$ cat src/rtl/alu_pkg.sv
// alu_pkg: shared types for the handshaked sequential ALU.
//   alu_op_e    : 4-bit operation code (12..15 reserved)
//   alu_flags_t : registered result flags
//   alu_state_e : control FSM states
package alu_pkg;

   typedef enum logic [3:0] {
      OP_ADD  = 4'd0,
      OP_SUB  = 4'd1,
      OP_AND  = 4'd2,
      OP_OR   = 4'd3,
      OP_XOR  = 4'd4,
      OP_NOR  = 4'd5,
      OP_SLT  = 4'd6,
      OP_SLTU = 4'd7,
      OP_SLL  = 4'd8,
      OP_SRL  = 4'd9,
      OP_SRA  = 4'd10,
      OP_MUL  = 4'd11
   } alu_op_e;

   typedef struct packed {
      logic zero;
      logic negative;
      logic carryout;
      logic overflow;
   } alu_flags_t;

   typedef enum logic [1:0] {
      ST_IDLE,
      ST_MUL_RUN,
      ST_DONE
   } alu_state_e;

   // Highest defined op code; anything above is reserved.
   localparam logic [3:0] OP_LAST_DEFINED = 4'd11;

   function automatic logic is_reserved(input logic [3:0] code);
      return code > OP_LAST_DEFINED;
   endfunction

endpackage

$ cat src/rtl/alu_mul_iter.sv
// alu_mul_iter: iterative shift-add unsigned multiplier, one multiplier
// bit per cycle, WIDTH cycles per product.
//   clk, rst_n : clock, asynchronous active-low reset
//   start      : load a/b and begin (ignored while busy)
//   a, b       : multiplicand / multiplier, sampled on start
//   busy       : iteration in progress
//   done       : final iteration this cycle; product is valid now
//   product    : full 2*WIDTH-bit product
module alu_mul_iter #(
   parameter int unsigned WIDTH = 32
) (
   input  logic               clk,
   input  logic               rst_n,
   input  logic               start,
   input  logic [WIDTH-1:0]   a,
   input  logic [WIDTH-1:0]   b,
   output logic               busy,
   output logic               done,
   output logic [2*WIDTH-1:0] product
);
   import alu_pkg::*;

   localparam int unsigned CW = $clog2(WIDTH);

   logic [2*WIDTH-1:0] mcand_q, mcand_d;
   logic [2*WIDTH-1:0] acc_q, acc_d, acc_step;
   logic [WIDTH-1:0]   mplier_q, mplier_d;
   logic [CW-1:0]      cnt_q, cnt_d;
   logic               busy_q, busy_d;

   // The last bit is folded in combinationally so the product is
   // available in the same cycle as done, not one cycle later.
   assign acc_step = acc_q + (mplier_q[0] ? mcand_q : '0);

   always_comb begin
      mcand_d  = mcand_q;
      acc_d    = acc_q;
      mplier_d = mplier_q;
      cnt_d    = cnt_q;
      busy_d   = busy_q;
      if (busy_q) begin
         acc_d    = acc_step;
         mcand_d  = mcand_q << 1;
         mplier_d = mplier_q >> 1;
         if (cnt_q == '0) begin
            busy_d = 1'b0;
         end else begin
            cnt_d = cnt_q - 1'b1;
         end
      end else if (start) begin
         mcand_d  = {{WIDTH{1'b0}}, a};
         acc_d    = '0;
         mplier_d = b;
         cnt_d    = CW'(WIDTH - 1);
         busy_d   = 1'b1;
      end
   end

   always_ff @(posedge clk or negedge rst_n) begin
      if (!rst_n) begin
         mcand_q  <= '0;
         acc_q    <= '0;
         mplier_q <= '0;
         cnt_q    <= '0;
         busy_q   <= 1'b0;
      end else begin
         mcand_q  <= mcand_d;
         acc_q    <= acc_d;
         mplier_q <= mplier_d;
         cnt_q    <= cnt_d;
         busy_q   <= busy_d;
      end
   end

   assign busy    = busy_q;
   assign done    = busy_q && (cnt_q == '0);
   assign product = acc_step;

endmodule

$ cat src/rtl/alu_seq.sv
// alu_seq: handshaked ALU with registered result and flags.
//   clk, rst_n                 : clock, asynchronous active-low reset
//   in_valid/in_ready          : operand-side handshake (op, bus_a, bus_b)
//   op                         : alu_pkg::alu_op_e code, 12..15 reserved
//   bus_a, bus_b               : operands; shift amount is bus_b low bits
//   out_valid/out_ready        : result-side handshake
//   out                        : registered result
//   zero/negative/carryout/overflow : registered flags, paired with out
module alu_seq #(
   parameter int unsigned WIDTH = 32
) (
   input  logic             clk,
   input  logic             rst_n,
   input  logic             in_valid,
   output logic             in_ready,
   input  logic [3:0]       op,
   input  logic [WIDTH-1:0] bus_a,
   input  logic [WIDTH-1:0] bus_b,
   output logic             out_valid,
   input  logic             out_ready,
   output logic [WIDTH-1:0] out,
   output logic             zero,
   output logic             negative,
   output logic             carryout,
   output logic             overflow
);
   import alu_pkg::*;

   localparam int unsigned SW = $clog2(WIDTH);

   alu_op_e            op_e;
   alu_state_e         state_q, state_d;
   logic [WIDTH-1:0]   out_q, out_d;
   alu_flags_t         flags_q, flags_d;

   logic [WIDTH:0]     sum_w;
   logic [WIDTH-1:0]   b_eff;
   logic               is_sub;
   logic [SW-1:0]      shamt;
   logic [WIDTH-1:0]   alu_res;
   logic               alu_c, alu_v;

   logic               ready_c, take_single, take_mul, mul_start;
   logic               mul_busy, mul_done;
   logic [2*WIDTH-1:0] mul_product;

   assign op_e  = alu_op_e'(op);
   assign shamt = bus_b[SW-1:0];

   // Single-cycle datapath; SUB shares the adder as A + ~B + 1.
   always_comb begin
      is_sub  = (op_e == OP_SUB);
      b_eff   = is_sub ? ~bus_b : bus_b;
      sum_w   = {1'b0, bus_a} + {1'b0, b_eff} + {{WIDTH{1'b0}}, is_sub};
      alu_res = '0;
      alu_c   = 1'b0;
      alu_v   = 1'b0;
      if (!is_reserved(op)) begin
         case (op_e)
            OP_ADD, OP_SUB: begin
               alu_res = sum_w[WIDTH-1:0];
               alu_c   = sum_w[WIDTH];
               alu_v   = (bus_a[WIDTH-1] == b_eff[WIDTH-1]) &&
                         (sum_w[WIDTH-1] != bus_a[WIDTH-1]);
            end
            OP_AND:  alu_res = bus_a & bus_b;
            OP_OR:   alu_res = bus_a | bus_b;
            OP_XOR:  alu_res = bus_a ^ bus_b;
            OP_NOR:  alu_res = ~(bus_a | bus_b);
            OP_SLT:  alu_res = {{(WIDTH-1){1'b0}}, $signed(bus_a) < $signed(bus_b)};
            OP_SLTU: alu_res = {{(WIDTH-1){1'b0}}, bus_a < bus_b};
            OP_SLL:  alu_res = bus_a << shamt;
            OP_SRL:  alu_res = bus_a >> shamt;
            OP_SRA:  alu_res = $unsigned($signed(bus_a) >>> shamt);
            default: alu_res = '0;
         endcase
      end
   end

   // Control FSM: acceptance and result loading.
   always_comb begin
      state_d     = state_q;
      ready_c     = 1'b0;
      take_single = 1'b0;
      take_mul    = 1'b0;
      mul_start   = 1'b0;
      case (state_q)
         ST_IDLE: ready_c = 1'b1;
         ST_MUL_RUN: begin
            if (mul_done) begin
               take_mul = 1'b1;
               state_d  = ST_DONE;
            end
         end
         ST_DONE: begin
            ready_c = out_ready;
            if (out_ready && !in_valid) state_d = ST_IDLE;
         end
         default: state_d = ST_IDLE;
      endcase
      ready_c = ready_c & ~mul_busy;
      if (in_valid && ready_c) begin
         if (op_e == OP_MUL) begin
            mul_start = 1'b1;
            state_d   = ST_MUL_RUN;
         end else begin
            take_single = 1'b1;
            state_d     = ST_DONE;
         end
      end
   end

   always_comb begin
      out_d   = out_q;
      flags_d = flags_q;
      if (take_single) begin
         out_d   = alu_res;
         flags_d = '{zero: (alu_res == '0), negative: alu_res[WIDTH-1],
                     carryout: alu_c, overflow: alu_v};
      end else if (take_mul) begin
         out_d   = mul_product[WIDTH-1:0];
         flags_d = '{zero: (mul_product[WIDTH-1:0] == '0),
                     negative: mul_product[WIDTH-1],
                     carryout: |mul_product[2*WIDTH-1:WIDTH], overflow: 1'b0};
      end
   end

   always_ff @(posedge clk or negedge rst_n) begin
      if (!rst_n) begin
         state_q <= ST_IDLE;
         out_q   <= '0;
         flags_q <= '0;
      end else begin
         state_q <= state_d;
         out_q   <= out_d;
         flags_q <= flags_d;
      end
   end

   alu_mul_iter #(.WIDTH(WIDTH)) u_mul (
      .clk     (clk),
      .rst_n   (rst_n),
      .start   (mul_start),
      .a       (bus_a),
      .b       (bus_b),
      .busy    (mul_busy),
      .done    (mul_done),
      .product (mul_product)
   );

   // Held low through reset even though the state register reads IDLE.
   assign in_ready  = ready_c & rst_n;
   assign out_valid = (state_q == ST_DONE);
   assign out       = out_q;
   assign zero      = flags_q.zero;
   assign negative  = flags_q.negative;
   assign carryout  = flags_q.carryout;
   assign overflow  = flags_q.overflow;

endmodule
$ cat config.mk
export PLATFORM = asap7
export DESIGN_NAME = alu_seq
export DESIGN_NICKNAME = d
export VERILOG_FILES = /design/src/rtl/alu_pkg.sv /design/src/rtl/alu_mul_iter.sv /design/src/rtl/alu_seq.sv
export SDC_FILE = /design/constraint.sdc
export NUM_CORES = 1
export LEC_CHECK = 0
export BUFFER_PORTS_ARGS = -buffer_cell BUFx4_ASAP7_75t_R
export CORE_ASPECT_RATIO = 0.6
export CORE_MARGIN = 1
export CORE_UTILIZATION = 55
export CORNER = WC
export CTS_BUF_LIST = BUFx16f_ASAP7_75t_R
export CTS_CLUSTER_SIZE = 30
export DETAILED_ROUTE_END_ITERATION = 7
export GPL_TIMING_DRIVEN = 0
export PLACE_DENSITY = 0.77
export SLEW_MARGIN = 0
export SYNTH_ARGS = -nofsm -noshare
export SYNTH_HDL_FRONTEND = slang
export SYNTH_SLANG_ARGS = --single-unit
$ cat constraint.sdc
# times in ps, capacitances in fF
create_clock -name clk -period 1300 [get_ports clk]
set_clock_uncertainty 15 [all_clocks]
set_input_delay 130 -clock clk [delete_from_list [all_inputs] [get_ports clk]]
set_output_delay 130 -clock clk [all_outputs]
set_load 2 [all_outputs]
# [Yosys cells after proc, flatten, opt, wreduce, memory -nomap -nowiden]
# Index checks and enable logic that the tools add are counted.
[word_totals] wordCells=100 ff_bits=204 output_inout_bits=38
[classes] n_shift=3 n_bitwise=8 order_cmp=3 eq_ne=19 muxes=36 add_sub_neg=4 reduce_logical=16
[ops] cell="64-bit 2-to-1 mux" count=5
[ops] cell="32-bit case mux with 10 select lines" count=1
[ops] cell="32-bit 2-to-1 mux" count=6
[ops] cell="64-bit adder" count=1
[ops] cell="32-bit logical NOT" count=2
[ops] cell="32-bit < comparator" count=2
[ops] cell="32-bit NOT" count=2
[ops] cell="32-bit by 32-bit adder with 33-bit output" count=1
[ops] cell="33-bit by 1-bit adder with 33-bit output" count=1
[ops] cell="32-bit bitwise AND" count=1
[ops] cell="32-bit bitwise OR" count=1
[ops] cell="32-bit OR reduction" count=1
[ops] cell="32-bit by 5-bit << shifter with 32-bit output" count=1
[ops] cell="32-bit by 5-bit right shift with 32-bit output" count=1
[ops] cell="32-bit by 5-bit >>> shifter with 32-bit output" count=1
[ops] cell="32-bit XOR" count=1
[ops] cell="4-bit by 3-bit == test with 1-bit output, second input constant" count=4
[ops] cell="4-bit == test, second input constant" count=4
[ops] cell="5-bit 2-to-1 mux" count=3
[ops] cell="1-bit 2-to-1 mux" count=13
[ops] cell="4-bit by 2-bit == test with 1-bit output, second input constant" count=2
[ops] cell="2-bit 2-to-1 mux" count=4
[ops] cell="4-bit 2-to-1 mux" count=2
[ops] cell="2-bit case mux with 3 select lines" count=1
[ops] cell="22 further kinds" count=28

# [Depth between registers and ports, before layout]
# Gate-level depths: netlist (run 1).
[logic_depth] depth_word=9 ltp_mapped=24 ltp_nobuf=16

# [By module]
# Synthesis (run 1) repeated with hierarchy kept, for this count alone.
[unflattened] cells_unflattened=3823 area_unflattened_um2=452.636
[modules_own_cells] module="alu_mul_iter" n_inst=1 cells_per_inst=1981 area_per_inst_um2=250.484
[modules_own_cells] module="alu_seq" n_inst=1 cells_per_inst=1842 area_per_inst_um2=202.152

# [Least setup slack after synthesis (run 1)]
# Ideal clock, no wire load.
[synth_timing] path_type="register to register" start="register u_mul.mplier_q[0]" end="register flags_q, in the netlist carryout" path_buffers=9 period_less_slack_ps=1227.8 path_stages_with_launch=25 t_arrival_ps=1199.9 t_required_ps=1272.1 setup_time_ps=12.9 path_slack_ps=72.2 path_cell_list="DFFASRHQNx1 -> BUFx3 -> BUFx6f -> BUFx3 -> BUFx3 -> BUFx3 -> BUFx2 -> BUFx2 -> BUFx3 -> BUFx2 -> NOR2x1 -> FAx1 -> OA21x2 -> OR3x1 -> AO33x2 -> AND3x1 -> OA31x2 -> OR4x1 -> OA211x2 -> XNOR2x2 -> AND4x1 -> AND4x1 -> AND5x1 -> AND5x1 -> AOI21x1"
[synth_via] elab_chain_cells=5
[synth_rtl] element="start: declaration" line="alu_mul_iter.sv:27" source="logic [WIDTH-1:0] mplier_q, mplier_d;"
[synth_rtl] element="start signal: assignment" line="alu_mul_iter.sv:69" source="mplier_q <= mplier_d;"
[synth_rtl] element="64-bit 2-to-1 mux" line="alu_mul_iter.sv:33" source="assign acc_step = acc_q + (mplier_q[0] ? mcand_q : '0);"
[synth_rtl] element="64-bit adder" line="alu_mul_iter.sv:33"
[synth_rtl] element="32-bit OR reduction" line="alu_seq.sv:124" source="carryout: |mul_product[2*WIDTH-1:WIDTH], overflow: 1'b0};"
[synth_rtl] element="4-bit 2-to-1 mux" line="alu_seq.sv:120" source="end else if (take_mul) begin"
[synth_rtl] element="4-bit 2-to-1 mux" line="alu_seq.sv:116" source="if (take_single) begin"
[synth_rtl] element="end signal: assignment" line="alu_seq.sv:136" source="flags_q <= flags_d;"
[synth_rtl] element="end: declaration" line="alu_seq.sv:34" source="alu_flags_t flags_q, flags_d;"
# Every way passes these cells. The select of a mux whose other input is x is not followed.
# A chain may end at the register's enable or synchronous reset.

# [Final worst setup path (run 1)]
# Ends and elaborated chain as after synthesis.

==> results of run 1 <==
==> final cells by class <==
cell class / instances / area [um^2]
Buffer: 340 / 25.7
Clock buffer: 15 / 4.81
Clock inverter: 8 / 0.875
Fill cell: 4184 / 310
Inverter: 271 / 11.9
Multi-Input combinational cell: 2680 / 306
Sequential cell: 203 / 77.0
Tap cell: 198 / 5.77
Tie cell: 203 / 8.88
Timing Repair Buffer: 85 / 9.26
==> power groups by stage <==
| stage | clock network, W | logic (W) | registers (W) |
|---|---|---|---|
| floorplan | 0 | 0.000760 | 0.000254 |
| global placement | 0 | 0.000930 | 0.000263 |
| detailed placement | 0 | 0.000937 | 0.000264 |
| CTS | 0.000123 | 0.000940 | 0.000261 |
| global route | 0.000128 | 0.000985 | 0.000265 |
| finish | 0.000123 | 0.000967 | 0.000262 |
==> what timing repair did <==
action                                  CTS  global route
pin swaps                                 1             0
gates cloned                              0             0
gates resized for setup                   8             1
endpoints found under the setup margin    9             1
setup buffers                             7             0
==> cells by family (layout without fill, tap and decap cells) <==
logic type / count (synthesis) / count (layout) / synth area share, %
AO/OA/AOI/OAI: 1249 / 1249 / 35.4
AND/OR/NAND/NOR: 1040 / 1040 / 22.9
buffers and inverters: 615 / 719 / 8.97
XOR/XNOR: 315 / 315 / 12.0
flip-flops: 203 / 203 / 18.3
adder cells (fa/ha/maj): 76 / 76 / 2.41
other: 1 / 203 / 0.0104
==> worst max path at each step <==
| stage | startpoint | to | slack (ps) | cells after the start |
|---|---|---|---|---|
| after floorplan | u_mul.mplier_q[0] | carryout | 72 | 24 |
| after global placement | u_mul.mplier_q[0] | carryout | -188 | 24 |
| after detailed placement | u_mul.mplier_q[0] | carryout | -189 | 24 |
| after CTS | u_mul.mplier_q[0] | carryout | 21 | 21 |
| after global routing | u_mul.mplier_q[0] | carryout | 17 | 20 |
| final | u_mul.mplier_q[0] | carryout | 45 | 20 |
==> layer usage <==
metal	global-route usage, %	vias up	share of wire [%]
M7	0	-	0
M6	3.40	12	3.0
M5	2.15	311	2.4
M4	20.6	817	30
M3	27.9	5623	34
M2	48.9	20900	31
M1	-	13000	-
==> sequential cells by signal (all words and copies together) (netlist names) <==
signal,cells
carryout,1
out,32
overflow,1
state_q,2
u_mul.acc_q,64
u_mul.busy,1
u_mul.cnt_q,5
u_mul.mcand_q,64
u_mul.mplier_q,32
zero,1
==> synthesized netlist by cell type, drive strengths merged <==
cell | number | area share (%)
BUF | 344 | 6.1
AO21 | 302 | 6.3
INV | 271 | 2.8
XNOR2 | 269 | 10
DFFASRHQN | 203 | 18
OR3 | 195 | 4.1
OAI21 | 172 | 4.8
NOR2 | 164 | 3.4
OA211 | 155 | 4.3
AND2 | 146 | 3.0
OA21 | 138 | 3.3
NAND2 | 135 | 2.8
AOI21 | 130 | 3.6
OR2 | 111 | 2.3
AND3 | 82 | 1.7
MAJ | 74 | 2.3
OR4 | 73 | 1.8
AO32 | 70 | 1.9
AO221 | 65 | 2.3
AND4 | 56 | 1.4
XOR2 | 46 | 1.8
OA22 | 39 | 1.4
OR5 | 35 | 0.97
OAI22 | 28 | 0.97
AND5 | 21 | 0.58
AO33 | 21 | 0.73
AO211 | 19 | 1.1
OA31 | 19 | 0.99
AO22 | 18 | 0.56
AO31 | 18 | 1.0
AOI211 | 16 | 0.67
NAND3 | 16 | 0.61
AOI22 | 14 | 0.49
AOI221 | 11 | 0.53
NOR3 | 6 | 0.23
OA33 | 5 | 0.17
OA222 | 4 | 0.17
AO222 | 3 | 0.12
FA | 2 | 0.097
OA221 | 2 | 0.11
TIEHI | 1 | 0.010
==> worst register-to-register path, delay by kind of cell, from the launching register on <==
family,cells,stage delay (ps)
xor gates and xnor gates,1,64
and+or+nand+nor,6,341
adders and majority gates,1,53
DFF,1,87
buffers and inverters,6,348
AOI/OAI and AO/OA,6,332
==> through the flow <==
stage	instance area (um^2)	total power [W]	utilization [%]	TNS, ps	setup WS [ps]
floorplan	429	0.00101	-	0	72.2
global placement	443	0.00119	58.3	-571	-188
detailed placement	444	0.00120	58.4	-573	-189
CTS	450	0.00132	59.2	0	20.8
global route	450	0.00138	59.2	0	17.1
finish	450	0.00135	59.2	0	44.8
==> results.ini, run 1 <==
[critical_path]
r2r_cells = 20
cp.required_ps = 1370
worst-path-buf-inv = 6
end_kind = flop
crit_family = simple AND/OR/NAND/NOR gates
regToRegStartpoint = u_mul.mplier_q[0]
regToRegEndpoint = carryout
path_common_cell = BUFx3
path_cells = BUFx3 -> BUFx6f -> BUFx3 -> BUFx6f -> BUFx10 -> NOR2x1 -> FAx1 -> BUFx3 -> OR4x1 -> AO33x2 -> AND2x2 -> OA222x2 -> OA211x2 -> OA21x2 -> OAI21x1 -> XNOR2x2 -> AND4x1 -> AND4x1 -> AND5x1 -> AOI21x1
worstSetupStartpointType = flop
reg2reg_slack_ps = 45
crit_type = reg -> reg
crit_slowest_cell = DFFASRHQNx1
max_stage_delay_ps = 87
cp_max_fo = 28
cp.arrival_ps = 1325

[final_layout]
drive_gt1_share_pct = 39.9
syn2layout_area_growth_pct = 6.99
diodes = 0
fin_nets = 3872
final_common_cell = BUFx2
final_cell_mix = BUFx2, AO21x1, INVx1, XNOR2x2
layout.cells.non_filler = 4003

[global_route]
grt_pass1_vias = 32300
grt_max_degree = 77
grtUsageTotal_pct = 20.2
overflow = 0
grt_pass1_wl_mm = 21.5

[sta]
whs_ps = 17.0
fin_crit_ps = 1255
relSlewSlack_pct = 28.4
setup_violations = 0
max_freq_mhz = 797
hold_viol = 0
slew_viol_final = 0
worst_pin_slew_ps = 229
rsz0062_at_grt = false
timing.final.crit_share_pct = 96.6

[power_and_ir_drop]
p_clk_share_pct = 9.1
swShare_pct = 47.6
ir_drop_uv = 1340
p_switching_w = 0.000644
p_leak_nw = 4950
p_int_w = 0.000703
seq_power_share_pct = 19.4
p_per_area_mw_per_mm2 = 3000
combPwrFrac_pct = 71.5

[job]
drv_cap = 0

[detailed_routing]
drt_iter0_drc = 1326
wl_m4_mm = 4.68
drc = 0
ant_nets = 0
post_drt_via_cell_ratio = 10.2
wirelength_mm = 15.6
dr_wl_m3_mm = 5.28
wirelength_m2_mm = 4.84
first_pass_iters = 6
num_vias = 40700
wl_per_cell_um = 3.91

[synth]
ys_ff_latch = 203
ys_types = 50
synth-seq-area-share_pct = 18.3
netlist_instances = 3499
synth_area_um2 = 421
synth_area_per_cell_um2 = 0.120
yosys_warnings = 1

[floorplanning]
dieArea_um2 = 883
die_w_um = 37.7
initial_core_util_pct = 55.3
design.core.area_um2 = 760
pin_count = 110
std_cell_rows = 79
fp.dieH_um = 23.4

[clocking]
numCtsBuffers = 14
cts_hold_buf = 0
clk_latency_ps = 103
htreeDepth = 1
cts_sinks = 203
cts_tree = built
root_buffer = BUFx16f
clkTransAtPathRegs_ps = 24
clk_path_buf_depth = 3

[place]
io_buffers = 76
place.gp.congestion = 0.800
dpl.hpwl_mm = 12.7
place_inst = 3977

[worst_hold_path]
holdCritPathClass = in -> async

[outcome]
outcome = finished clean

No activity file was read; power rests on OpenSTA's default activity.
==> run 2, diff against run 1 <==
- CAP_MARGIN: not set -> 20
- RECOVER_POWER: not set -> 25
==> results.ini, run 2 (same netlist as run 1, synthesis figures left out) <==
[outcome]
outcome = complete, but fails checks
violations = max-slew violations

[global_route]
grt_use_m4_pct = 20.6  ; unchanged
grt_max_degree = 77  ; unchanged
gr-usage-m2_pct = 48.9  ; unchanged
grtUsageTotal_pct = 20.2  ; unchanged
overflow = 0  ; unchanged
use_m3_pct = 27.9  ; unchanged
busiest_layer = M2
grt_pass1_vias = 32300  ; unchanged
grt_pass1_wl_mm = 21.5  ; unchanged

[critical_path]
crit_slowest_cell = DFFASRHQNx1
cp.arrival_ps = 1325  ; about the same
worstSetupStartpointType = flop
path_cells = BUFx3 -> BUFx6f -> BUFx3 -> BUFx6f -> BUFx10 -> NOR2x1 -> FAx1 -> BUFx3 -> OR4x1 -> AO33x2 -> AND2x2 -> OA222x2 -> OA211x2 -> OA21x2 -> OAI21x1 -> XNOR2x2 -> AND4x1 -> AND4x1 -> AND5x1 -> AOI21x1
end_kind = flop
max_stage_delay_ps = 87  ; about the same
cp_max_fo = 28  ; unchanged
cp.required_ps = 1370  ; about the same
crit_type = reg -> reg
path_common_cell = BUFx3

[sta]
hold_viol = 0  ; unchanged
fin_crit_ps = 1255  ; -0.000100 ps
worst_pin_slew_ps = 565  ; +336 ps
whs_ps = 67.3  ; +50.3 ps
rsz0062_at_grt = false
slew_viol_final = 132  ; +132
timing.final.crit_share_pct = 96.6  ; about the same
setup_violations = 0  ; unchanged
relSlewSlack_pct = -76.7  ; -110 points
max_freq_mhz = 797  ; unchanged
fin_ws_ps = 44.8  ; +0.000100 ps

[final_layout]
syn2layout_area_growth_pct = 6.88
n_fill_cell = 4188  ; +0.096%
fin_nets = 3872  ; unchanged
final_cell_mix = BUFx2, AO21x1, INVx1, XNOR2x2
drive_gt1_share_pct = 39.9  ; unchanged
diodes = 0  ; unchanged
largest_registers = u_mul.acc_q (64), u_mul.mcand_q (64)
fin_area_um2 = 450  ; -0.11%
fin_util_pct = 59.1  ; -0.065 points
final_common_cell = BUFx2

[detailed_routing]
wirelength_mm = 15.6  ; unchanged
ant_nets = 0  ; unchanged
drt_iter0_drc = 1326  ; unchanged
num_vias = 40700  ; unchanged
wl_per_cell_um = 3.91  ; unchanged
first_pass_iters = 6  ; unchanged
drc = 0  ; unchanged
post_drt_via_cell_ratio = 10.2  ; unchanged

[floorplanning]
fp.dieH_um = 23.4  ; unchanged
std_cell_rows = 79  ; unchanged
die_w_um = 37.7  ; unchanged
pin_count = 110  ; unchanged
design.core.area_um2 = 760  ; unchanged
dieArea_um2 = 883  ; unchanged
initial_core_util_pct = 55.3  ; unchanged

[clocking]
cts_sinks = 203  ; unchanged
htreeDepth = 1  ; unchanged
root_buffer = BUFx16f
numCtsBuffers = 14  ; unchanged
clk_path_buf_depth = 3  ; unchanged
clkTransAtPathRegs_ps = 24  ; about the same
cts_tree = built
clk_latency_ps = 103  ; about the same

[place]
io_buffers = 76  ; unchanged
dp_slack_ps = -189  ; unchanged
placed_cell_area_um2 = 444  ; unchanged
place.gp.congestion = 0.800  ; unchanged
dpl.hpwl_mm = 12.7  ; unchanged

[power_and_ir_drop]
ir_drop_uv = 1340  ; about the same
p_per_area_mw_per_mm2 = 3010  ; about the same
total_power_w = 0.00135  ; about the same
p_leak_nw = 4940  ; -0.25%

[worst_hold_path]
holdCritPathClass = reg -> reg

[job]
drv_cap = 0  ; unchanged

-- run 2: cell types whose count changed in the layout (fill, tap and decap cells not counted) --
| cell | before | now |
|---|---|---|
| BUFx10 | 2 | 1 |
| BUFx2 | 313 | 315 |
| BUFx24 | 2 | 1 |
-- run 2: worst max-delay path: cells and delay by family (launching register included) --
family          cells  cell delay, ps
fa+ha+maj           1              53
flops               1              87
simple gates        6             333
buf+inv             6             328
compound gates      6             325
xor+xnor            1              63
-- run 2: worst paths after layout --
| path | startpoint | end | slack [ps] | cells past startpoint |
|---|---|---|---|---|
| setup / recovery | u_mul.mplier_q[0] | carryout | 45 | 20 |
| hold / removal | overflow | overflow | 67 | 1 |
| setup reg to reg | u_mul.mplier_q[0] | carryout | 45 | 20 |
| hold reg to reg | overflow | overflow | 67 | 1 |
| max in group asynchronous | rst_n | u_mul.mplier_q[16] | 557 | 3 |
| min in group asynchronous | rst_n | u_mul.acc_q[58] | 105 | 1 |
-- run 2: routing by layer --
layer | part of all wire [%] | wire [um]
M2 | 31 | 4840
M3 | 34 | 5280
M4 | 30 | 4680
M5 | 2.4 | 376
M6 | 3.0 | 471
M7 | 0 | 0
-- run 2: area by class of cell --
class	instances	area, um^2	area share (%)
multi-input combinational	2680	306	68.0
sequential	203	77.0	17.1
buffer	340	25.7	5.72
inverter	271	11.9	2.64
tie	203	8.88	1.98
timing repair buffer	85	8.76	1.95
tap	198	5.77	1.28
clock buffer	15	4.81	1.07
clock inverter	8	0.875	0.195
-- run 2: power breakdown --
part / switching, W / internal (W)
logic: 0.000543 / 0.000419
registers: 0.0000429 / 0.000219
clock network: 0.0000582 / 0.0000645
total: 0.000644 / 0.000703
-- run 2: metrics by stage --
| step | TNS, ps | std cells |
|---|---|---|
| after global routing | 0 | 4003 |
| after CTS | 0 | 4004 |
| after global placement | -571 | 3975 |
| final | 0 | 4003 |
| after detailed placement | -573 | 3977 |
| after floorplan | 0 | 3701 |
-- run 2: repair_timing --
| item | in CTS | in global routing |
|---|---|---|
| hold buffers | 0 | 0 |
| resized for setup | 8 | 1 |
| hold endpoints to repair | 0 | 0 |
| endpoints found under the setup margin | 9 | 1 |
| pin swaps | 1 | 0 |
| setup buffers | 7 | 0 |
==> run 3, diff against run 2 <==
- CELL_PAD_IN_SITES_DETAIL_PLACEMENT: not set -> 0
- CELL_PAD_IN_SITES_GLOBAL_PLACEMENT: not set -> 2
- CORE_UTILIZATION: 55 -> 42
- GPL_TIMING_DRIVEN: 0 -> 1
- PLACE_DENSITY: 0.77 -> 0.87
==> results.ini, run 3 (same netlist as run 1, synthesis figures left out) <==
[detailed_routing]
num_vias = 37500  ; -7.8%
drc = 0  ; unchanged
post_drt_via_cell_ratio = 9.93  ; -2.3%
wirelength_mm = 14.4  ; -7.9%
first_pass_iters = 4  ; -2
wl_per_cell_um = 3.81  ; -2.4%
ant_nets = 0  ; unchanged
drt_iter0_drc = 1289  ; -2.8%

[sta]
setup_violations = 0  ; unchanged
max_freq_mhz = 931  ; +17%
fin_tns_setup_ps = 0  ; unchanged
timing.final.crit_share_pct = 82.6  ; -14 points
hold_viol = 0  ; unchanged
worst_pin_slew_ps = 520  ; -45.3 ps
rsz0062_at_grt = false
relSlewSlack_pct = -62.6  ; +14 points
fin_crit_ps = 1074  ; -181 ps
slew_viol_final = 126  ; -4.5%

[floorplanning]
fp.dieH_um = 26.5  ; +13%
dieArea_mm2 = 0.00114  ; +29%
initial_core_util_pct = 42.4  ; -13 points
pin_count = 110  ; unchanged
std_cell_rows = 90  ; +14%
design.core.area_um2 = 992  ; +30%
die_w_um = 42.9  ; +14%

[power_and_ir_drop]
ir_drop_uv = 1550  ; +15%
p_per_area_mw_per_mm2 = 2980  ; -0.97%
p_leak_nw = 4650  ; -5.7%

[critical_path]
crit_type = reg -> reg
cp.required_ps = 1374  ; +4 ps
worstSetupStartpointType = flop
cp.arrival_ps = 1148  ; -177 ps
cp_max_fo = 46  ; +64%
end_kind = flop

[clocking]
clkTransAtPathRegs_ps = 24  ; about the same
clk_latency_ps = 102  ; about the same
cts_hold_buf = 0  ; unchanged
cts_tree = built
root_buffer = BUFx16f
postCtsSetupBuffers = 0  ; -7
numCtsBuffers = 15  ; +1
cts_sinks = 203  ; unchanged
cts_resized = 0  ; -8
htreeDepth = 1  ; unchanged
clk_path_buf_depth = 3  ; unchanged

[final_layout]
final_common_cell = AO21x1
fin_nets = 3617  ; -6.6%
fin_util_pct = 43.7  ; -15 points
drive_gt1_share_pct = 35.9  ; -4.0 points
diodes = 0  ; unchanged
final_cell_mix = AO21x1, XNOR2x2, INVx1, DFFASRHQNx1, TIEHIx1
n_fill_cell = 5223  ; +25%
largest_registers = u_mul.acc_q (64), u_mul.mcand_q (64)
syn2layout_area_growth_pct = 2.98

[global_route]
overflow = 0  ; unchanged
grt_pass1_wl_mm = 20.0  ; -6.9%
grt_max_degree = 92  ; +19%
grt_pass1_vias = 29200  ; -9.6%
grtUsageTotal_pct = 14.5  ; -5.7 points

[place]
dpl.hpwl_mm = 11.3  ; -11%
io_buffers = 109  ; +43%
place.gp.congestion = 0.720  ; -10%

[job]
drv_cap = 0  ; unchanged

[worst_hold_path]
holdCritPathClass = in -> async

[outcome]
outcome = complete, but fails checks
violations = max-slew violations

## run 3: cell types whose count changed in the layout (fill, tap and decap cells not counted), sizes merged
cell	change
INV	+2
BUF	-256
CKINVDC	+1
## run 3: worst max-delay path, stage by stage, from the launching register on
cell,delay [ps]
DFFASRHQNx1,175
BUFx6f,68
BUFx6f,64
BUFx2,105
AOI21x1,35
OA31x2,49
OR4x1,63
AO211x2,43
OA211x2,58
OA31x2,45
XOR2x2,60
AND4x1,47
AND4x1,45
AND5x1,70
AND5x1,71
AOI21x1,20
## run 3: layout make-up
| class | count | area [um^2] | area share [%] |
|---|---|---|---|
| Multi-Input combinational cell | 2680 | 306 | 70.6 |
| Sequential cell | 203 | 77.0 | 17.8 |
| Clock buffer | 15 | 4.81 | 1.11 |
| Tap cell | 226 | 6.59 | 1.52 |
| Tie cell | 203 | 8.88 | 2.05 |
| Inverter | 271 | 12.0 | 2.77 |
| Timing Repair Buffer | 169 | 16.4 | 3.79 |
| Clock inverter | 11 | 1.56 | 0.360 |
## run 3: stage by stage
step	instance area, um^2	cells	total power (W)	setup WS [ps]	hold WS (ps)
2_1_floorplan	429	3701	0.00101	72.2	64.0
3_3_place_gp	427	3752	0.00115	219	70.7
3_5_place_dp	427	3752	0.00115	213	73.1
4_1_cts	433	3778	0.00128	248	2.76
5_1_grt	433	3778	0.00133	219	44.4
6_report	433	3778	0.00129	226	45.1
## run 3: per-layer routing
layer	GRT usage [%]	wire length, um	vias up
M7	0	0	-
M6	0.184	72	0
M5	1.18	196	46
M4	10.9	3090	292
M3	21.2	5290	3698
M2	38.8	5770	20900
M1	-	-	12500
## run 3: worst paths after layout
check,slack [ps],start,cells past startpoint,endpoint
worst max-delay path,226,u_mul.mplier_q[0],15,carryout
worst min-delay path,45,rst_n,1,u_mul.acc_q[35]
worst max register to register,226,u_mul.mplier_q[0],15,carryout
worst min register to register,73,u_mul.cnt_q[4],1,u_mul.cnt_q[4]
max in group asynchronous,730,rst_n,3,u_mul.mplier_q[5]
min in group clk,65,bus_b[20],2,u_mul.mplier_q[20]
## run 3: power breakdown
part	internal (W)	total, W	leakage, nW	switching (W)
registers	0.000219	0.000341	447	0.000122
clock network	0.0000667	0.000131	127	0.0000645
logic	0.000388	0.000817	4080	0.000425
